[src/rtl/instr_encoder.sv]
// RV32I instruction encoder: packs decoded fields into a 32-bit word and streams it to memory.
// Optional immediate range checking is enabled by defining INSTR_ENCODER_RANGE_CHECK_EN.
module instr_encoder #(
  parameter logic [31:0] BASE_ADDRESS = 32'h0,
  parameter int          DEPTH_WORDS  = 256
) (
  input  logic                          clk,
  input  logic                          reset,
  input  logic                          restart,
  input  logic                          src_valid,
  output logic                          src_ready,
  input  logic [6:0]                    src_opcode,
  input  logic [4:0]                    src_rd,
  input  logic [4:0]                    src_rs1,
  input  logic [4:0]                    src_rs2,
  input  logic [2:0]                    src_funct3,
  input  logic [6:0]                    src_funct7,
  input  logic [31:0]                   src_imm,
  output logic                          mem_valid,
  input  logic                          mem_ready,
  output logic [31:0]                   mem_address,
  output logic [3:0]                    mem_wstrobe,
  output logic [31:0]                   mem_wdata,
  output logic [$clog2(DEPTH_WORDS):0]  written,
  output logic                          error
);

  localparam int              CW        = $clog2(DEPTH_WORDS) + 1;
  localparam logic [CW-1:0]   WR_MAX    = CW'(DEPTH_WORDS);
  localparam logic [CW-1:0]   WR_ONE    = {{(CW-1){1'b0}}, 1'b1};
  localparam logic [CW-1:0]   WR_ZERO   = {CW{1'b0}};
  localparam logic [31:0]     LAST_ADDR = BASE_ADDRESS + 32'(4 * (DEPTH_WORDS - 1));

  localparam logic [6:0] OPC_OP     = 7'b0110011;
  localparam logic [6:0] OPC_STORE  = 7'b0100011;
  localparam logic [6:0] OPC_BRANCH = 7'b1100011;
  localparam logic [6:0] OPC_LUI    = 7'b0110111;
  localparam logic [6:0] OPC_AUIPC  = 7'b0010111;
  localparam logic [6:0] OPC_JAL    = 7'b1101111;

  function automatic logic [31:0] encode(
    input logic [6:0]  opc,
    input logic [4:0]  rd,
    input logic [4:0]  rs1,
    input logic [4:0]  rs2,
    input logic [2:0]  f3,
    input logic [6:0]  f7,
    input logic [31:0] imm
  );
    logic [31:0] w;
    case (opc)
      OPC_OP:     w = {f7, rs2, rs1, f3, rd, opc};
      OPC_STORE:  w = {imm[11:5], rs2, rs1, f3, imm[4:0], opc};
      OPC_BRANCH: w = {imm[12], imm[10:5], rs2, rs1, f3, imm[4:1], imm[11], opc};
      OPC_LUI:    w = {imm[31:12], rd, opc};
      OPC_AUIPC:  w = {imm[31:12], rd, opc};
      OPC_JAL:    w = {imm[20], imm[10:1], imm[11], imm[19:12], rd, opc};
      default:    w = {imm[11:0], rs1, f3, rd, opc};
    endcase
    return w;
  endfunction

  logic              valid_r;
  logic [31:0]       wdata_r;
  logic [31:0]       addr_r;
  logic [CW-1:0]     written_r;
  logic              valid_n;
  logic [31:0]       wdata_n;
  logic [31:0]       addr_n;
  logic [CW-1:0]     written_n;
  logic              src_ready_s;
  logic              accept_s;
  logic              hs_s;
  logic              load_s;
  logic              ok_s;
  logic [31:0]       enc_s;

`ifdef INSTR_ENCODER_RANGE_CHECK_EN
  function automatic logic imm_ok(input logic [6:0] opc, input logic [31:0] imm);
    logic signed [31:0] s;
    logic               ok;
    s = $signed(imm);
    case (opc)
      OPC_OP:     ok = 1'b1;
      OPC_BRANCH: ok = !imm[0] && (s >= -32'sd4096) && (s <= 32'sd4094);
      OPC_JAL:    ok = !imm[0] && (s >= -32'sd1048576) && (s <= 32'sd1048574);
      OPC_LUI:    ok = (imm[11:0] == 12'h000);
      OPC_AUIPC:  ok = (imm[11:0] == 12'h000);
      default:    ok = (s >= -32'sd2048) && (s <= 32'sd2047);
    endcase
    return ok;
  endfunction

  logic error_r;
  assign ok_s  = imm_ok(src_opcode, src_imm);
  assign error = error_r;

  // Sticky range error: only reset clears it, restart leaves it alone.
  always_ff @(posedge clk) begin
    if (reset) begin
      error_r <= 1'b0;
    end else if (accept_s && !ok_s) begin
      error_r <= 1'b1;
    end else begin
      error_r <= error_r;
    end
  end
`else
  assign ok_s  = 1'b1;
  assign error = 1'b0;
`endif

  assign enc_s       = encode(src_opcode, src_rd, src_rs1, src_rs2, src_funct3, src_funct7, src_imm);
  assign src_ready_s = !valid_r || mem_ready;
  assign src_ready   = src_ready_s;
  assign mem_valid   = valid_r;
  assign mem_wdata   = wdata_r;
  assign mem_address = addr_r;
  assign mem_wstrobe = 4'b1111;
  assign written     = written_r;

  // Next-state: output slot, write pointer and written counter.
  always_comb begin
    accept_s  = src_valid && src_ready_s;
    hs_s      = valid_r && mem_ready;
    load_s    = accept_s && ok_s;
    valid_n   = valid_r;
    wdata_n   = wdata_r;
    addr_n    = addr_r;
    written_n = written_r;

    if (load_s) begin
      valid_n = 1'b1;
      wdata_n = enc_s;
    end else if (hs_s) begin
      valid_n = 1'b0;
    end else begin
      valid_n = valid_r;
    end

    // The output address is the pointer itself, so a word held across restart lands at BASE_ADDRESS.
    if (restart) begin
      addr_n    = BASE_ADDRESS;
      written_n = WR_ZERO;
    end else if (hs_s) begin
      addr_n    = (addr_r == LAST_ADDR) ? BASE_ADDRESS : addr_r + 32'd4;
      written_n = (written_r == WR_MAX) ? written_r : written_r + WR_ONE;
    end else begin
      addr_n    = addr_r;
      written_n = written_r;
    end
  end

  // State register with synchronous reset; a pending word is dropped on reset.
  always_ff @(posedge clk) begin
    if (reset) begin
      valid_r   <= 1'b0;
      wdata_r   <= 32'h0000_0000;
      addr_r    <= BASE_ADDRESS;
      written_r <= WR_ZERO;
    end else begin
      valid_r   <= valid_n;
      wdata_r   <= wdata_n;
      addr_r    <= addr_n;
      written_r <= written_n;
    end
  end

endmodule

[config.mk]
export PLATFORM = asap7
export DESIGN_NAME = instr_encoder
export DESIGN_NICKNAME = d
export VERILOG_FILES = /design/src/rtl/instr_encoder.sv
export SDC_FILE = /design/constraint.sdc
export NUM_CORES = 1
export LEC_CHECK = 0
export BUFFER_PORTS_ARGS = -buffer_cell BUFx2_ASAP7_75t_R
export CORE_MARGIN = 1.5
export CORE_UTILIZATION = 52
export CORNER = WC
export DETAILED_ROUTE_END_ITERATION = 10
export PLACE_DENSITY = 0.83
export SLEW_MARGIN = 10
export SYNTH_ARGS = -nofsm -noshare
export SYNTH_HDL_FRONTEND = slang
export SYNTH_SLANG_ARGS = --single-unit
[constraint.sdc]
# times in ps, capacitances in fF
create_clock -name clk -period 505 [get_ports clk]
set_clock_uncertainty 20 [all_clocks]
set_input_delay 101 -clock clk [delete_from_list [all_inputs] [get_ports clk]]
set_output_delay 101 -clock clk [all_outputs]
set_load 1 [all_outputs]
[asap7_excerpts/config.mk]
# From asap7/config.mk (excerpt)
# The design's config.mk overrides what is set with ?=.
export DONT_USE_CELLS          = *x1p*_ASAP7* *xp*_ASAP7*
export DONT_USE_CELLS          += SDF* ICG*
export MIN_ROUTING_LAYER       ?= M2
export MIN_CLK_ROUTING_LAYER   ?= M4
export MAX_ROUTING_LAYER       ?= M7
[asap7_excerpts/tech.lef]
# From asap7/lef/asap7_tech_1x_201209.lef (excerpt)
LAYER M1
  TYPE ROUTING ;
  DIRECTION VERTICAL ;
  PITCH 0.036 ;
  WIDTH 0.018 ;
END M1
LAYER M2
  TYPE ROUTING ;
  DIRECTION HORIZONTAL ;
  WIDTH 0.018 ;
  PITCH 0.045 0.036 ;
END M2
LAYER M3
  TYPE ROUTING ;
  DIRECTION VERTICAL ;
  PITCH 0.036 ;
  WIDTH 0.018 ;
END M3
LAYER M4
  TYPE ROUTING ;
  DIRECTION HORIZONTAL ;
  PITCH 0.048 ;
  WIDTH 0.024 ;
END M4
LAYER M5
  TYPE ROUTING ;
  DIRECTION VERTICAL ;
  PITCH 0.048 ;
  WIDTH 0.024 ;
END M5
LAYER M6
  TYPE ROUTING ;
  DIRECTION HORIZONTAL ;
  PITCH 0.064 ;
  WIDTH 0.032 ;
END M6
LAYER M7
  TYPE ROUTING ;
  DIRECTION VERTICAL ;
  PITCH 0.064 ;
  WIDTH 0.032 ;
  TYPE ROUTING ;
  DIRECTION VERTICAL ;
END M7
# From asap7/lef/asap7sc7p5t_28_R_1x_220121a.lef (excerpt)
SITE asap7sc7p5t
  CLASS CORE ;
  SIZE 0.054 BY 0.270 ;
END asap7sc7p5t
[asap7_excerpts/setRC.tcl]
# From asap7/setRC.tcl (excerpt)
# kohm/um and fF/um, for estimates until the routed wires are extracted.
set_layer_rc -layer M2 -resistance 4.62311E-02 -capacitance 1.84542E-01
set_layer_rc -layer M3 -resistance 3.63251E-02 -capacitance 1.53955E-01
set_layer_rc -layer M4 -resistance 2.03083E-02 -capacitance 1.89434E-01
set_layer_rc -layer M5 -resistance 1.93005E-02 -capacitance 1.71593E-01
set_layer_rc -layer M6 -resistance 1.18619E-02 -capacitance 1.76146E-01
set_layer_rc -layer M7 -resistance 1.25311E-02 -capacitance 1.47030E-01
set_wire_rc -signal -resistance 3.23151E-02 -capacitance 1.73323E-01
set_wire_rc -clock -resistance 5.13971E-02 -capacitance 1.44549E-01
[asap7_excerpts/cells.lib]
/* Excerpt of the cell library that the flow read, with its values unchanged. Cells: for some kinds
   of gate, the type with the most instances after synthesis of run 1. It also covers part of the
   worst setup path after layout of run 1. Some of that path's arcs have their delay table, with
   only the index points near the path's slews and loads. Units and nominal conditions, the same in
   each file, are given once. Other cells, attributes and tables are omitted. */
/* asap7/lib/NLDM/asap7sc7p5t_INVBUF_RVT_SS_nldm_220122.lib.gz */
library (asap7sc7p5t_INVBUF_RVT_SS_nldm_211120) {
  delay_model : table_lookup;
  capacitive_load_unit (1,ff);
  leakage_power_unit : "1pW";
  time_unit : "1ps";
  voltage_unit : "1V";
  input_threshold_pct_fall : 50;
  input_threshold_pct_rise : 50;
  nom_temperature : 100;
  nom_voltage : 0.63;
  output_threshold_pct_fall : 50;
  output_threshold_pct_rise : 50;
  slew_lower_threshold_pct_fall : 10;
  slew_lower_threshold_pct_rise : 10;
  slew_upper_threshold_pct_fall : 90;
  slew_upper_threshold_pct_rise : 90;
  operating_conditions (PVT_0P63V_100C) {
    process : 1;
    temperature : 100;
    voltage : 0.63;
  }
  cell (BUFx2_ASAP7_75t_R) {
    area : 0.0729;
    leakage_power () {
      value : 1885.9;
    }
    pin (Y) {
      direction : output;
      function : "A";
      max_capacitance : 92.16;
    }
    pin (A) {
      direction : input;
      capacitance : 0.5065;
    }
  }
  cell (INVx1_ASAP7_75t_R) {
    area : 0.04374;
    leakage_power () {
      value : 707.158;
    }
    pin (Y) {
      direction : output;
      function : "!A";
      max_capacitance : 46.08;
    }
    pin (A) {
      direction : input;
      capacitance : 0.578766;
    }
  }
}
/* asap7/lib/NLDM/asap7sc7p5t_OA_RVT_SS_nldm_211120.lib.gz */
library (asap7sc7p5t_OA_RVT_SS_nldm_211120) {
  cell (OA21x2_ASAP7_75t_R) {
    area : 0.10206;
    leakage_power () {
      value : 2495.68;
    }
    pin (Y) {
      direction : output;
      function : "(A1 * B) + (A2 * B)";
      max_capacitance : 92.16;
    }
    pin (A1) {
      direction : input;
      capacitance : 0.513005;
    }
    pin (A2) {
      direction : input;
      capacitance : 0.542924;
    }
    pin (B) {
      direction : input;
      capacitance : 0.531608;
    }
  }
}
/* asap7/lib/NLDM/asap7sc7p5t_SEQ_RVT_SS_nldm_220123.lib */
library (asap7sc7p5t_SEQ_RVT_SS_nldm_220123) {
  lu_table_template (delay_template_7x7) {
    variable_1 : input_net_transition;
    variable_2 : total_output_net_capacitance;
  }
  cell (DFFHQNx1_ASAP7_75t_R) {
    area : 0.2916;
    leakage_power () {
      value : 3148.24;
    }
    pin (QN) {
      direction : output;
      function : "IQN";
      max_capacitance : 46.08;
      timing () {
        related_pin : "CLK";
        timing_sense : non_unate;
        timing_type : rising_edge;
        cell_fall (delay_template_7x7) {
          index_1 ("40, 80");
          index_2 ("1.44, 2.88, 5.76");
          values ( \
            "89.5065, 102.591, 121.647", \
            "100.137, 113.216, 132.27" \
          );
        }
      }
    }
    pin (CLK) {
      direction : input;
      capacitance : 0.446638;
    }
    pin (D) {
      direction : input;
      capacitance : 0.524726;
    }
    ff (IQN,IQNN) {
      clocked_on : "CLK";
      next_state : "!D";
    }
  }
}
/* asap7/lib/NLDM/asap7sc7p5t_SIMPLE_RVT_SS_nldm_211120.lib.gz */
library (asap7sc7p5t_SIMPLE_RVT_SS_nldm_211120) {
  lu_table_template (delay_template_7x7_x1) {
    variable_1 : input_net_transition;
    variable_2 : total_output_net_capacitance;
  }
  cell (AND3x2_ASAP7_75t_R) {
    area : 0.10206;
    pin (Y) {
      direction : output;
      function : "(A * B * C)";
      max_capacitance : 92.16;
      timing () {
        related_pin : "B";
        timing_sense : positive_unate;
        timing_type : combinational;
        cell_fall (delay_template_7x7_x1) {
          index_1 ("20, 40");
          index_2 ("1.44, 2.88");
          values ( \
            "30.6019, 35.0085", \
            "37.4203, 41.8684" \
          );
        }
      }
    }
    pin (A) {
      direction : input;
      capacitance : 0.548068;
    }
    pin (B) {
      direction : input;
      capacitance : 0.509482;
    }
    pin (C) {
      direction : input;
      capacitance : 0.542222;
    }
  }
  cell (OR3x1_ASAP7_75t_R) {
    area : 0.08748;
    leakage_power () {
      value : 1201.74;
    }
    pin (Y) {
      direction : output;
      function : "(A) + (B) + (C)";
      max_capacitance : 46.08;
      timing () {
        related_pin : "C";
        timing_sense : positive_unate;
        timing_type : combinational;
        cell_fall (delay_template_7x7_x1) {
          index_1 ("40, 80");
          index_2 ("0.72, 1.44");
          values ( \
            "49.9615, 55.4759", \
            "55.8616, 61.5917" \
          );
        }
      }
    }
    pin (A) {
      direction : input;
      capacitance : 0.549179;
    }
    pin (B) {
      direction : input;
      capacitance : 0.510903;
    }
    pin (C) {
      direction : input;
      capacitance : 0.511424;
    }
  }
  cell (OR4x1_ASAP7_75t_R) {
    area : 0.10206;
    pin (Y) {
      direction : output;
      function : "(A) + (B) + (C) + (D)";
      max_capacitance : 46.08;
      timing () {
        related_pin : "C";
        timing_sense : positive_unate;
        timing_type : combinational;
        cell_fall (delay_template_7x7_x1) {
          index_1 ("40, 80");
          index_2 ("2.88, 5.76, 11.52");
          values ( \
            "78.5703, 95.2756, 124.853", \
            "85.1382, 101.969, 131.607" \
          );
        }
      }
      timing () {
        related_pin : "D";
        timing_sense : positive_unate;
        timing_type : combinational;
        cell_fall (delay_template_7x7_x1) {
          index_1 ("5, 10, 20, 40, 80, 160, 320");
          index_2 ("0.72, 1.44, 2.88, 5.76");
          values ( \
            "56.8821, 63.1783, 73.3117, 90.016", \
            "57.9101, 64.2198, 74.318, 91.0416", \
            "59.705, 66.0229, 76.118, 92.8381", \
            "62.8918, 69.2171, 79.3043, 96.0238", \
            "68.3739, 74.7798, 84.9038, 101.72", \
            "75.2236, 81.9544, 92.5313, 109.861", \
            "85.4376, 92.6479, 103.887, 121.816" \
          );
        }
      }
    }
    pin (A) {
      direction : input;
      capacitance : 0.553988;
    }
    pin (B) {
      direction : input;
      capacitance : 0.50988;
    }
    pin (C) {
      direction : input;
      capacitance : 0.505853;
    }
    pin (D) {
      direction : input;
      capacitance : 0.524946;
    }
  }
}
* Word level (Yosys, flattened, before mapping)
Index checks and enable logic that the tools add are counted.
Word-level totals: bits in registers 74, bits in latches 0, RAM bits 0, memory bits (read-only) 0, input bits 69, output and inout port bits 80, word-level logic and storage cells 27, memories kept 0
Cells by class: add/sub/neg operators 2, multiply operators 0, divide/modulo/power cells 0, order comparisons 0, equal/unequal tests 8, shifts and indexed selects 0, multiplexer cells 4, bitwise logic cells 1, reductions and logical operators 8
Operators with widths (number):
- $pmux W32 S5 | 1
- $add A32 B3 Y32 const B | 1
- $eq A32 B10 Y1 const B | 1
- $mux W32 | 1
- $eq A7 B6 Y1 const B | 3
- $eq A7 B7 Y1 const B | 2
- $add A9 B1 Y9 const B | 1
- $eq A9 B9 Y1 const B | 1
- $eq A7 B5 Y1 const B | 1
- $reduce_or A2 Y1 | 2
- $logic_and A1 B1 Y1 | 2
- $mux W1 | 2
- $reduce_and A2 Y1 | 1
- $reduce_bool A2 Y1 | 1
- $logic_not A1 Y1 | 1
- $logic_or A1 B1 Y1 | 1
- $not A1 Y1 | 1

* Longest topological paths before layout
Gate-level depths: netlist of run 1.
word-level depth 4, depth in mapped cells 8, gate-level depth less buffers 5

* Worst setup path after synthesis of run 1
Ideal clock, no wire load.
path type register to register, start register addr_r[3] (netlist: mem_address[3]), end register addr_r[19] (netlist: mem_address[19]), setup time 29.2 ps, arrival time 400.1 ps, data required time 455.8 ps, setup slack 55.7 ps, stages on the path, launching flop included 7, path buffers 1, period minus slack after synthesis 449.3 ps, cell sequence DFFHQNx1 > OR3x1 > OR4x1 > OR4x1 > BUFx3 > OAI21x1 > AND3x2
Between the ends: word-level cells in the longest chain between the ends 2, elaborated cells between the ends (all ways) 3, classes of those cells add/sub (1); eq/ne (1); mux (1)
Ends and longest elaborated chain:
- from (decl) | line 65 | logic [31:0] addr_r;
- from (signal assigned) | line 164 | addr_r <= addr_n;
- $add A32 B3 Y32 / $eq A32 B10 Y1 (equally long branches) | line 146 | addr_n = (addr_r == LAST_ADDR) ? BASE_ADDRESS : addr_r + 32'd4;
- $mux W32 * | line 146
Mark *: on every way between the ends. The rest lies on a longest branch, timed or not. A chain may end at the register's enable or synchronous reset.

* Worst setup path after layout of run 1
start register addr_r[5] (netlist: mem_address[5]), end register addr_r[25] (netlist: mem_address[25])
The elaborated chain is that of the path after synthesis.

* Use of the excerpt's cells after synthesis of run 1
Instances and area:
- INVx1 | number 85, area of all instances 3.718 um^2
- DFFHQNx1 | number 72, area of all instances 20.995 um^2
- OA21x2 | number 38, area of all instances 3.878 um^2
- BUFx2 | number 37, area of all instances 2.697 um^2
- OR3x1 | number 32, area of all instances 2.799 um^2
- OR4x1 | number 15, area of all instances 1.531 um^2
- AND3x2 | number 5, area of all instances 0.510 um^2
- other types (27) | number 186, area of all instances 19.916 um^2
- total | number 470, area of all instances 56.046 um^2

* Slew, load and delay along the final worst setup path of run 1
Loads are pin plus wire capacitance. Wire resistance can move a delay away from a plain table lookup.
Start of the path: path type register to register, launch clock arrival 95.2 ps
Arc by arc:
- DFFHQNx1 | arc CLK -> QN, edge in and out rise -> fall, wire delay to the input 0.0 ps, input transition 53.1 ps, load capacitance 2.14 fF, cell delay 99.3 ps, output arrival 194.5 ps
- OR3x1 | arc C -> Y, edge in and out fall -> fall, wire delay to the input 0.1 ps, input transition 48.2 ps, load capacitance 0.57 fF, cell delay 50.0 ps, output arrival 244.6 ps
- OR4x1 | arc D -> Y, edge in and out fall -> fall, wire delay to the input 0.0 ps, input transition 17.2 ps, load capacitance 3.36 fF, cell delay 78.2 ps, output arrival 322.8 ps
- OR4x1 | arc C -> Y, edge in and out fall -> fall, wire delay to the input 0.6 ps, input transition 51.0 ps, load capacitance 7.71 fF, cell delay 106.2 ps, output arrival 429.5 ps
- OR4x1 | arc D -> Y, edge in and out fall -> fall, wire delay to the input 1.8 ps, input transition 96.0 ps, load capacitance 0.60 fF, cell delay 68.7 ps, output arrival 500.0 ps
- AND3x2 | arc B -> Y, edge in and out fall -> fall, wire delay to the input 0.0 ps, input transition 21.9 ps, load capacitance 0.82 fF, cell delay 29.3 ps, output arrival 529.4 ps
End of the path: arrival time 529.5 ps, data required time 582.2 ps, setup slack 52.8 ps

==> summary.md, run 1 <==
| Metric | Value |
|---|---|
| Worst skew pair latency | `96 ps` |
| HP Class | `input port to flip-flop` |
| Core Box Area | `106.4 sq um` |
| Cts hold-fix bufs | `0` |
| Final Cycle Share | `89.55%` |
| Achievable Freq | `2211 MHz` |
| Status | `finished clean` |
| DRT antenna net count | `0` |
| Core Util, Final | `around 64%` |
| WP data arrival | `529 ps` |
| 1st-iter DRT viols | `85` |
| Vias in the first global route | `between 4000 and 5000` |
| Share of cells above drive strength 1 | `44.83%` |
| Async set-or-reset flop fraction in the synthesized netlist | `0%` |
| IO Count | `149` |
| Reg2Reg Launch Point | `mem_address[5]` |
| Site row count | `38` |
| Max VDD drop | `2.084 mV` |
| DR vias/cell | `6.639` |
| Area contributors post-synth | `DFFHQNx1 37%, OA21x2 6.9%, INVx1 6.6%` |
| CTS tree | `built` |
| M4 WL post-DR | `roughly 190 um` |
| Htree depth | `3` |
| Hold Path Origin | `src_valid` |
| Critical Path Most Common Cell | `OR4x1` |
| Wl on M2 | `438 um` |
| Vias post-DR | `4548` |
| Leak | `904.4 nW` |
| Worst-Margin Slew | `141.5 ps` |
| Die X | `13.38 um` |
| Largest area contributor in the netlist | `DFFHQNx1` |
| Power Dens Cells | `3675 nW/um^2` |
| First-pass GRT wire length | `about 2.1 mm` |
| Seq/Total Area, Yosys | `37.46%` |
| Worst path required time | `582 ps` |
| N_diodes | `0` |
| Area delta synth->final | `22.19%` |
| Seq cells post-synth | `72` |
| Critical path launch point type | `flip-flop` |
| Max_cap viols | `0` |
| Fin nets | `675` |
| DRC violations left | `0` |
| DP HPWL | `1.078 mm` |
| Clk root buf | `BUFx2` |
| Top_reg_cell synth | `DFFHQNx1` |
| Initial core utilization | `52.69%` |
| WS Path Type | `flip-flop to flip-flop` |
| Number of synthesis warnings | `1` |
| Drt first pass iters | `4` |
| Total Routing Usage GR | `slightly below 9%` |
| Critical Path, Cell by Cell | `OR3x1, OR4x1, OR4x1, OR4x1, AND3x2` |
| CTS max path bufs | `2` |
| Largest stage delay, worst path | `106 ps` |
| # setup viols final | `0` |
| Max-slew violations | `0` |
| Post-CTS setup buffer count | `0` |
| Clock slew seen by the registers of the worst setup and hold paths | `between 50 and 60 ps` |
| Pre-CTS setup slack | `38.15 ps` |
| RSZ-0062 raised after global routing | `no` |
| Max transition margin | `55.78%` |
| Post-CTS Resized | `0` |
| Total power | `approximately 250 uW` |
| Clock net sink count | `between 70 and 80` |
| GRT overflow | `0` |
| Commonest non-fill, non-tap cell in the layout | `BUFx2` |
| Critical path launch point | `mem_address[5]` |
| Setup ws final | `between 50 and 60 ps` |
| Largest net degree at the start of global routing | `28` |
| Final Hold Fails | `0` |
| Die Area | `179.1 sq um` |
| Syn Area/Cell | `0.1192 sq um` |
| Die span in y | `between 10 and 15 um` |
| Layout fillers | `581` |
| Worst path slowest cell | `OR4x1` |
| Final wirelength | `1.305 mm` |
| M3 Wirelength | `604 um` |
| Setup_tns | `0 ps` |
| Drt wl/cell | `~1.9 um` |
| Post-Syn Area | `56.05 sq um` |
| Gp weighted congestion | `0.5719` |
| Buffers on Ports | `141` |
| Commonest non-fill, non-tap cells in the layout | `167 x BUFx2, 85 x INVx1, 72 x DFFHQNx1` |
| CTS buffer count | `9` |
| Worst setup EP type | `flip-flop` |
| Synth unique cells | `34` |
| Synth top area share | `37.46%` |
| Clock period minus worst slack | `roughly 450 ps` |
| Syn Inst Count | `470` |
| Max Fanout on Critical Path | `10` |
[sequential cells by signal, summed over array words and instances (netlist names)]
register     flops
written          9
mem_valid        1
mem_wdata       32
mem_address     30
[synth_stat cells (2+ instances only)]
master,number
INVx1,85
DFFHQNx1,72
OA21x2,38
BUFx2,37
OR3x1,32
AND3x1,23
OA211x2,19
NAND2x1,18
AO21x1,17
OAI21x1,15
OR4x1,15
OR2x2,13
AND2x2,11
AND4x1,10
NOR2x1,10
XNOR2x2,10
AND5x1,6
AO221x1,6
AO22x1,6
AND3x2,5
AOI211x1,4
AOI21x1,3
BUFx3,2
NOR3x1,2
OR5x1,2
[cells by family (layout without fill, tap and decap cells)]
family,after synthesis,after routing,synth area share (%)
and+or+nand+nor,147,147,24.40
xor gates and xnor gates,11,11,3.174
AOI/OAI and AO/OA,111,111,22.48
other,2,7,0.1561
buffers and inverters,127,261,12.33
DFF,72,72,37.46
[area by class of cell]
type	count	area (sq um)	share of cell area (%)
clock buffers	12	1.050	1.533
clock inverters	2	0.1750	0.2555
inverters	86	3.776	5.514
multi-input cells	269	28.05	40.96
flip-flops and latches	72	21.00	30.66
well taps	76	2.216	3.236
tie cells	7	0.3062	0.4471
repair buffers	161	11.91	17.39
[through the flow]
stage | cells | hold WS (ps) | area [sq um]
floorplan | 475 | 62.47 | 56.26
detailed placement | 671 | 66.49 | 67.26
global route | 685 | 2.532 | 68.48
finish | 685 | 12.13 | 68.48
global placement | 671 | 65.92 | 67.26
CTS | 685 | 7.771 | 68.48
[metal layers]
metal	track usage, %	vias up	share of wire, %
M1	-	1839	-
M4	6.026	80	15
M7	0	-	0
M5	3.289	0	5.2
M2	17.30	2293	34
M6	0	0	0
M3	17.23	336	46
[critical path, delay by kind of cell, from the launching register on]
family,cells,cell delay [ps]
AND/OR/NAND/NOR,5,332
flip-flops,1,99
[where the power goes]
group          internal [mW]  switching (mW)  total, mW
clock network         0.0265          0.0446     0.0711
logic                 0.0223          0.0180     0.0411
registers              0.137         0.00185      0.140
total                  0.186          0.0645      0.252
[final timing paths]
path	end	slack (ps)	cells after the start
setup reg to reg	mem_address[25]	53	5
hold reg to reg	mem_wdata[8]	65	1
setup / recovery	mem_address[25]	53	5
hold / removal	mem_valid	12	3
Power figures use the tool's default switching activity.
==> run 2: changes to the inputs <==
--- a/config.mk
+++ b/config.mk
@@ -6,8 +6,10 @@
 export NUM_CORES = 1
 export LEC_CHECK = 0
 export BUFFER_PORTS_ARGS = -buffer_cell BUFx2_ASAP7_75t_R
+export CELL_PAD_IN_SITES_DETAIL_PLACEMENT = 1
+export CELL_PAD_IN_SITES_GLOBAL_PLACEMENT = 1
 export CORE_MARGIN = 1.5
-export CORE_UTILIZATION = 52
+export CORE_UTILIZATION = 39
 export CORNER = WC
 export DETAILED_ROUTE_END_ITERATION = 10
 export PLACE_DENSITY = 0.83
==> summary.md, run 2 (same netlist as run 1, synthesis figures left out) <==
| Metric | Value |
|---|---|
| Status | `finished clean` |
| Commonest non-fill, non-tap cell in the layout | `BUFx2` |
| Max FFs per register | `32 (unchanged)` |
| Crit path buf inv count | `0 (unchanged)` |
| Layout fillers | `1040 (+79%)` |
| Max-slew violations | `0 (unchanged)` |
| RSZ-0062 raised after global routing | `no` |
| Max_cap viols | `0 (unchanged)` |
| Largest net degree at the start of global routing | `29 (+3.6%)` |
| Area delta synth->final | `24.14%` |
| Final Cycle Share | `90.33% (+0.78 points)` |
| Total Routing Usage GR | `8.131% (-0.79 points)` |
| DRT antenna net count | `0 (unchanged)` |
| Share of cells above drive strength 1 | `45.19% (+0.36 points)` |
| Max Fanout on Critical Path | `10 (unchanged)` |
| Max VDD drop | `2.105 mV (+1.0%)` |
| Critical Path, Cell by Cell | `OR3x1, OR4x1, OR4x1, OR4x1, AND3x2` |
| Core Util, Final | `50.22% (-14 points)` |
| Drt first pass iters | `4 (unchanged)` |
| Core Box Area | `138.6 sq um (+30%)` |
| HP Class | `input port to flip-flop` |
| Clock slew seen by the registers of the worst setup and hold paths | `36 ps (-19 ps)` |
| Worst skew pair latency | `95 ps (about the same)` |
| M3 Wirelength | `704 um (+17%)` |
| Vias post-DR | `4592 (+0.97%)` |
| Post-CTS Resized | `0 (unchanged)` |
| Post-placement cell area | `67.62 sq um (+0.54%)` |
| Clock period minus worst slack | `456.2 ps (+3.916 ps)` |
| Gp weighted congestion | `0.5452 (-4.7%)` |
| Worst setup EP type | `flip-flop` |
| Critical Path Most Common Cell | `OR4x1` |
| Final Hold Fails | `0 (unchanged)` |
| Die X | `14.99 um (+12%)` |
| Die span in y | `14.99 um (+12%)` |
| DP HPWL | `1.236 mm (+15%)` |
| Drt wl/cell | `2.133 um (+12%)` |
| Htree depth | `3 (unchanged)` |
| Post-route cell area | `69.58 sq um (+1.6%)` |
| Setup ws final | `48.85 ps (-3.915 ps)` |
| WP data arrival | `527 ps (-3 ps)` |
| DR vias/cell | `6.569 (-1.1%)` |
| WS Path Type | `flip-flop to flip-flop` |
| Pre-CTS setup slack | `38.11 ps (-0.03890 ps)` |
| Cells after DPL | `683 (+1.8%)` |
| IO Count | `149 (unchanged)` |
| CTS max path bufs | `2 (unchanged)` |
| Site row count | `43 (+13%)` |
| Worst-Margin Slew | `166.9 ps (+25.41 ps)` |
| Post-CTS setup buffer count | `0 (unchanged)` |
| Worst path slowest cell | `OR4x1` |
| 1st-iter DRT viols | `90 (+5.9%)` |
| Largest stage delay, worst path | `107 ps (about the same)` |
| Register Area | `21.00 sq um (unchanged)` |
| Vias in the first global route | `4531 (+1.1%)` |
| # setup viols final | `0 (unchanged)` |
| Fin nets | `677 (+0.30%)` |
| Initial core utilization | `40.45% (-12 points)` |
| Clk root buf | `BUFx4` |
| Power Dens Cells | `4054 nW/um^2 (+10%)` |
| Leak | `921.9 nW (+1.9%)` |
| First-pass GRT wire length | `2.334 mm (+12%)` |
| Wl on M2 | `528 um (+21%)` |
| Worst path required time | `575 ps (-7 ps)` |
| Setup_tns | `0 ps (unchanged)` |
| Cts hold-fix bufs | `0 (unchanged)` |
| CTS tree | `built` |
| Non-filler instance count after layout | `699 (+2.0%)` |
| Crit path max-delay family | `simple AND/OR/NAND/NOR gates` |
| Achievable Freq | `2192 MHz (-0.86%)` |
| Multi-input gate area | `28.05 sq um (unchanged)` |
| DRC violations left | `0 (unchanged)` |
| Max transition margin | `47.84% (-7.9 points)` |
| Clock net sink count | `72 (unchanged)` |
| Critical path launch point type | `flip-flop` |
| Commonest non-fill, non-tap cells in the layout | `162 x BUFx2, 85 x INVx1, 72 x DFFHQNx1` |
| M4 WL post-DR | `193 um (-0.52%)` |
| Final wirelength | `1.491 mm (+14%)` |
| CTS buffer count | `9 (unchanged)` |
| N_diodes | `0 (unchanged)` |
| GRT overflow | `0 (unchanged)` |
| Buffers on Ports | `141 (unchanged)` |
| Die Area | `224.6 sq um (+25%)` |
[run 2: path summary, 6_finish.rpt]
check             depth (start not counted)               to  slack (ps)            from
setup / recovery                          5  mem_address[25]          49  mem_address[5]
hold reg to reg                           1    mem_wdata[11]          65   mem_wdata[11]
setup reg to reg                          5  mem_address[25]          49  mem_address[5]
hold / removal                            3        mem_valid          19       src_valid
[run 2: metrics by stage]
stage                     hold WS, ps  power, mW
after CTS                       14.13     0.2840
after global routing            12.95     0.2908
after floorplan                 62.47     0.1721
after global placement          67.79     0.1862
after detailed placement        65.18     0.1867
final                           18.67     0.2820
[run 2: area by class of cell]
| cell class | instances | area share, % |
|---|---|---|
| multi-input combinational | 269 | 40.32 |
| sequential | 72 | 30.18 |
| timing repair buffer | 163 | 17.23 |
| inverter | 86 | 5.427 |
| tap | 86 | 3.604 |
| clock buffer | 13 | 2.452 |
| tie | 7 | 0.4401 |
| clock inverter | 3 | 0.3562 |
[run 2: worst min-delay path: stages]
cell and delay, ps:
BUFx2 26, INVx1 14, AOI21x1 14
[run 2: report_power, final]
group | total [mW] | internal (mW) | switching, mW | leakage [nW]
Sequential | 0.140 | 0.138 | 0.00190 | 191
Clock | 0.101 | 0.0523 | 0.0485 | 34.8
Combinational | 0.0412 | 0.0222 | 0.0183 | 696
[run 2: per-layer routing]
layer | up-vias | global-route usage [%] | share of wire (%)
M1 | 1844 | - | -
M2 | 2380 | 15.34 | 35
M3 | 283 | 15.96 | 47
M4 | 85 | 5.673 | 13
M5 | 0 | 2.903 | 4.4
M6 | 0 | 0 | 0
M7 | - | 0 | 0
==> run 3: changes to the inputs <==
--- a/config.mk
+++ b/config.mk
@@ -9,10 +9,11 @@
 export CELL_PAD_IN_SITES_DETAIL_PLACEMENT = 1
 export CELL_PAD_IN_SITES_GLOBAL_PLACEMENT = 1
 export CORE_MARGIN = 1.5
-export CORE_UTILIZATION = 39
+export CORE_UTILIZATION = 42
 export CORNER = WC
+export CTS_BUF_LIST = BUFx4_ASAP7_75t_R BUFx8_ASAP7_75t_R BUFx16f_ASAP7_75t_R
 export DETAILED_ROUTE_END_ITERATION = 10
-export PLACE_DENSITY = 0.83
+export PLACE_DENSITY = 0.88
 export SLEW_MARGIN = 10
 export SYNTH_ARGS = -nofsm -noshare
 export SYNTH_HDL_FRONTEND = slang
==> constraint.sdc (replaced) <==
# times in ps, capacitances in fF
create_clock -name clk -period 589 [get_ports clk]
set_clock_uncertainty 20 [all_clocks]
set_input_delay 117.8 -clock clk [delete_from_list [all_inputs] [get_ports clk]]
set_output_delay 117.8 -clock clk [all_outputs]
set_load 1 [all_outputs]
==> summary.md, run 3 (same netlist as run 1, synthesis figures left out) <==
| Metric | Value |
|---|---|
| Status | `finished clean` |
| Max Fanout on Critical Path | `10 (unchanged)` |
| Worst hold path depth | `3 (unchanged)` |
| Final Hold Fails | `0 (unchanged)` |
| 1st-iter DRT viols | `83 (-7.8%)` |
| Drt first pass iters | `4 (unchanged)` |
| Initial core utilization | `42.97% (+2.5 points)` |
| Final Cycle Share | `84.48% (-5.8 points)` |
| Hold Path Origin | `src_valid` |
| Max VDD drop | `1.073 mV (-49%)` |
| Max-slew violations | `0 (unchanged)` |
| Post-CTS Resized | `0 (unchanged)` |
| Vias in the first global route | `4495 (-0.79%)` |
| Core Box Area | `130.4 sq um (-5.9%)` |
| Die Area | `211.7 sq um (-5.7%)` |
| M4 WL post-DR | `194 um (+0.52%)` |
| DR vias/cell | `6.801 (+3.5%)` |
| N_diodes | `0 (unchanged)` |
| Max FFs per register | `32 (unchanged)` |
| Clock Power Share | `31.9% (-3.9 points)` |
| CTS buffer count | `9 (unchanged)` |
| Fin nets | `660 (-2.5%)` |
| Combinational fraction of design power | `15.3% (+0.7 points)` |
| Clock net sink count | `72 (unchanged)` |
| HP Class | `input port to flip-flop` |
| Int Power | `171.1 uW (-19%)` |
| GRT overflow | `0 (unchanged)` |
| Share of cells above drive strength 1 | `43.43% (-1.8 points)` |
| # setup viols final | `0 (unchanged)` |
| R2R Path End | `mem_address[25]` |
| Htree depth | `3 (unchanged)` |
| Power Dens Cells | `3358 nW/um^2 (-17%)` |
| P_sw | `55.52 uW (-19%)` |
| Final wirelength | `1.445 mm (-3.1%)` |
| Cells after DPL | `664 (-2.8%)` |
| Gp weighted congestion | `0.5616 (+3.0%)` |
| Worst R2R Path Depth | `5 (unchanged)` |
| Max transition margin | `18.07% (-30 points)` |
| IO Count | `149 (unchanged)` |
| First-pass GRT wire length | `2.225 mm (-4.7%)` |
| DRT antenna net count | `0 (unchanged)` |
| Setup_tns | `0 ps (unchanged)` |
| Flop-to-flop setup slack | `91 ps (+43 ps)` |
| Achievable Freq | `2010 MHz (-8.3%)` |
| Worst-Margin Slew | `262.2 ps (+95.27 ps)` |
| Post-CTS setup buffer count | `0 (unchanged)` |
| CTS tree | `built` |
| Clock period minus worst slack | `497.6 ps (+41.46 ps)` |
| Sw Ratio | `24.40% (+0.055 points)` |
| Die X | `14.55 um (-2.9%)` |
| Critical path launch point type | `flip-flop` |
| Reg2Reg Launch Point | `mem_address[3]` |
| Leak | `883.6 nW (-4.1%)` |
| Commonest non-fill, non-tap cells in the layout | `146 x BUFx2, 85 x INVx1, 72 x DFFHQNx1` |
| Commonest non-fill, non-tap cell in the layout | `BUFx2` |
| Sequential share of power | `52.8% (+3.2 points)` |
| Clk root buf | `BUFx4` |
| Die span in y | `14.55 um (-2.9%)` |
| Area delta synth->final | `20.89%` |
| Site row count | `42 (-2.3%)` |
| CTS max path bufs | `2 (unchanged)` |
| Cts hold-fix bufs | `0 (unchanged)` |
| Max_cap viols | `0 (unchanged)` |
| Drt wl/cell | `2.131 um (about the same)` |
| Hold EP | `mem_valid` |
| Worst path required time | `654 ps (+79 ps)` |
| WP data arrival | `563 ps (+37 ps)` |
| Non-filler instance count after layout | `678 (-3.0%)` |
| WS Path Type | `flip-flop to flip-flop` |
| DRC violations left | `0 (unchanged)` |
| Clock slew seen by the registers of the worst setup and hold paths | `34 ps (-2 ps)` |
| Buffers on Ports | `141 (unchanged)` |
| M3 Wirelength | `676 um (-4.0%)` |
| RSZ-0062 raised after global routing | `no` |
| DP HPWL | `1.173 mm (-5.1%)` |
| Wl on M2 | `504 um (-4.5%)` |
| Worst setup EP type | `flip-flop` |
| Largest net degree at the start of global routing | `38 (+31%)` |
| Vias post-DR | `4611 (+0.41%)` |
| Total Routing Usage GR | `8.286% (+0.16 points)` |
| Worst skew pair latency | `92 ps (-3 ps)` |
## run 3: layer usage
layer / global-route usage [%] / part of all wire (%)
M2: 15.29 / 35
M3: 16.40 / 47
M4: 5.721 / 13
M5: 3.240 / 4.8
M6: 0 / 0
M7: 0 / 0
## run 3: area by class of cell
| class | instances | area [sq um] |
|---|---|---|
| well taps | 84 | 2.449 |
| tie cells | 7 | 0.3062 |
| fillers | 960 | 62.68 |
| clock buffers | 11 | 1.341 |
| multi-input cells | 269 | 28.05 |
| inverters | 86 | 3.776 |
| repair buffers | 146 | 10.64 |
| clock inverters | 3 | 0.1895 |
| flip-flops and latches | 72 | 21.00 |
## run 3: through the flow
stage / hold slack (ps) / utilization (%) / setup slack [ps] / instance area, sq um / total power [mW]
floorplan: 62.47 / - / 133.4 / 56.26 / 0.1476
global placement: 67.72 / 50.77 / 87.13 / 66.22 / 0.1591
detailed placement: 68.64 / 50.77 / 73.87 / 66.22 / 0.1596
CTS: 35.18 / 51.94 / 97.59 / 67.75 / 0.2288
global route: 31.86 / 51.94 / 83.34 / 67.75 / 0.2344
finish: 38.38 / 51.94 / 91.39 / 67.75 / 0.2275
## run 3: worst max-delay path by stage
stage / from / endpoint / cells past startpoint
2_1_floorplan: src_opcode[0] / mem_wdata[25] / 7
3_3_place_gp: src_opcode[6] / mem_wdata[17] / 7
3_5_place_dp: src_opcode[6] / mem_wdata[15] / 7
4_1_cts: mem_address[3] / mem_address[25] / 5
5_1_grt: mem_address[3] / mem_address[25] / 5
6_report: mem_address[3] / mem_address[25] / 5
## run 3: worst max-delay path: stages (launching register included)
cell and delay, ps:
DFFHQNx1 112, OR3x1 57, OR4x1 91, OR4x1 110, OR4x1 69, AND3x2 29
## run 3: power by group through the flow
stage	Sequential, mW	Clock, mW	Combinational (mW)
6_report	0.120	0.0725	0.0349
5_1_grt	0.120	0.0772	0.0370
4_1_cts	0.120	0.0733	0.0353
3_5_place_dp	0.125	0	0.0350
3_3_place_gp	0.124	0	0.0347
2_1_floorplan	0.124	0	0.0233
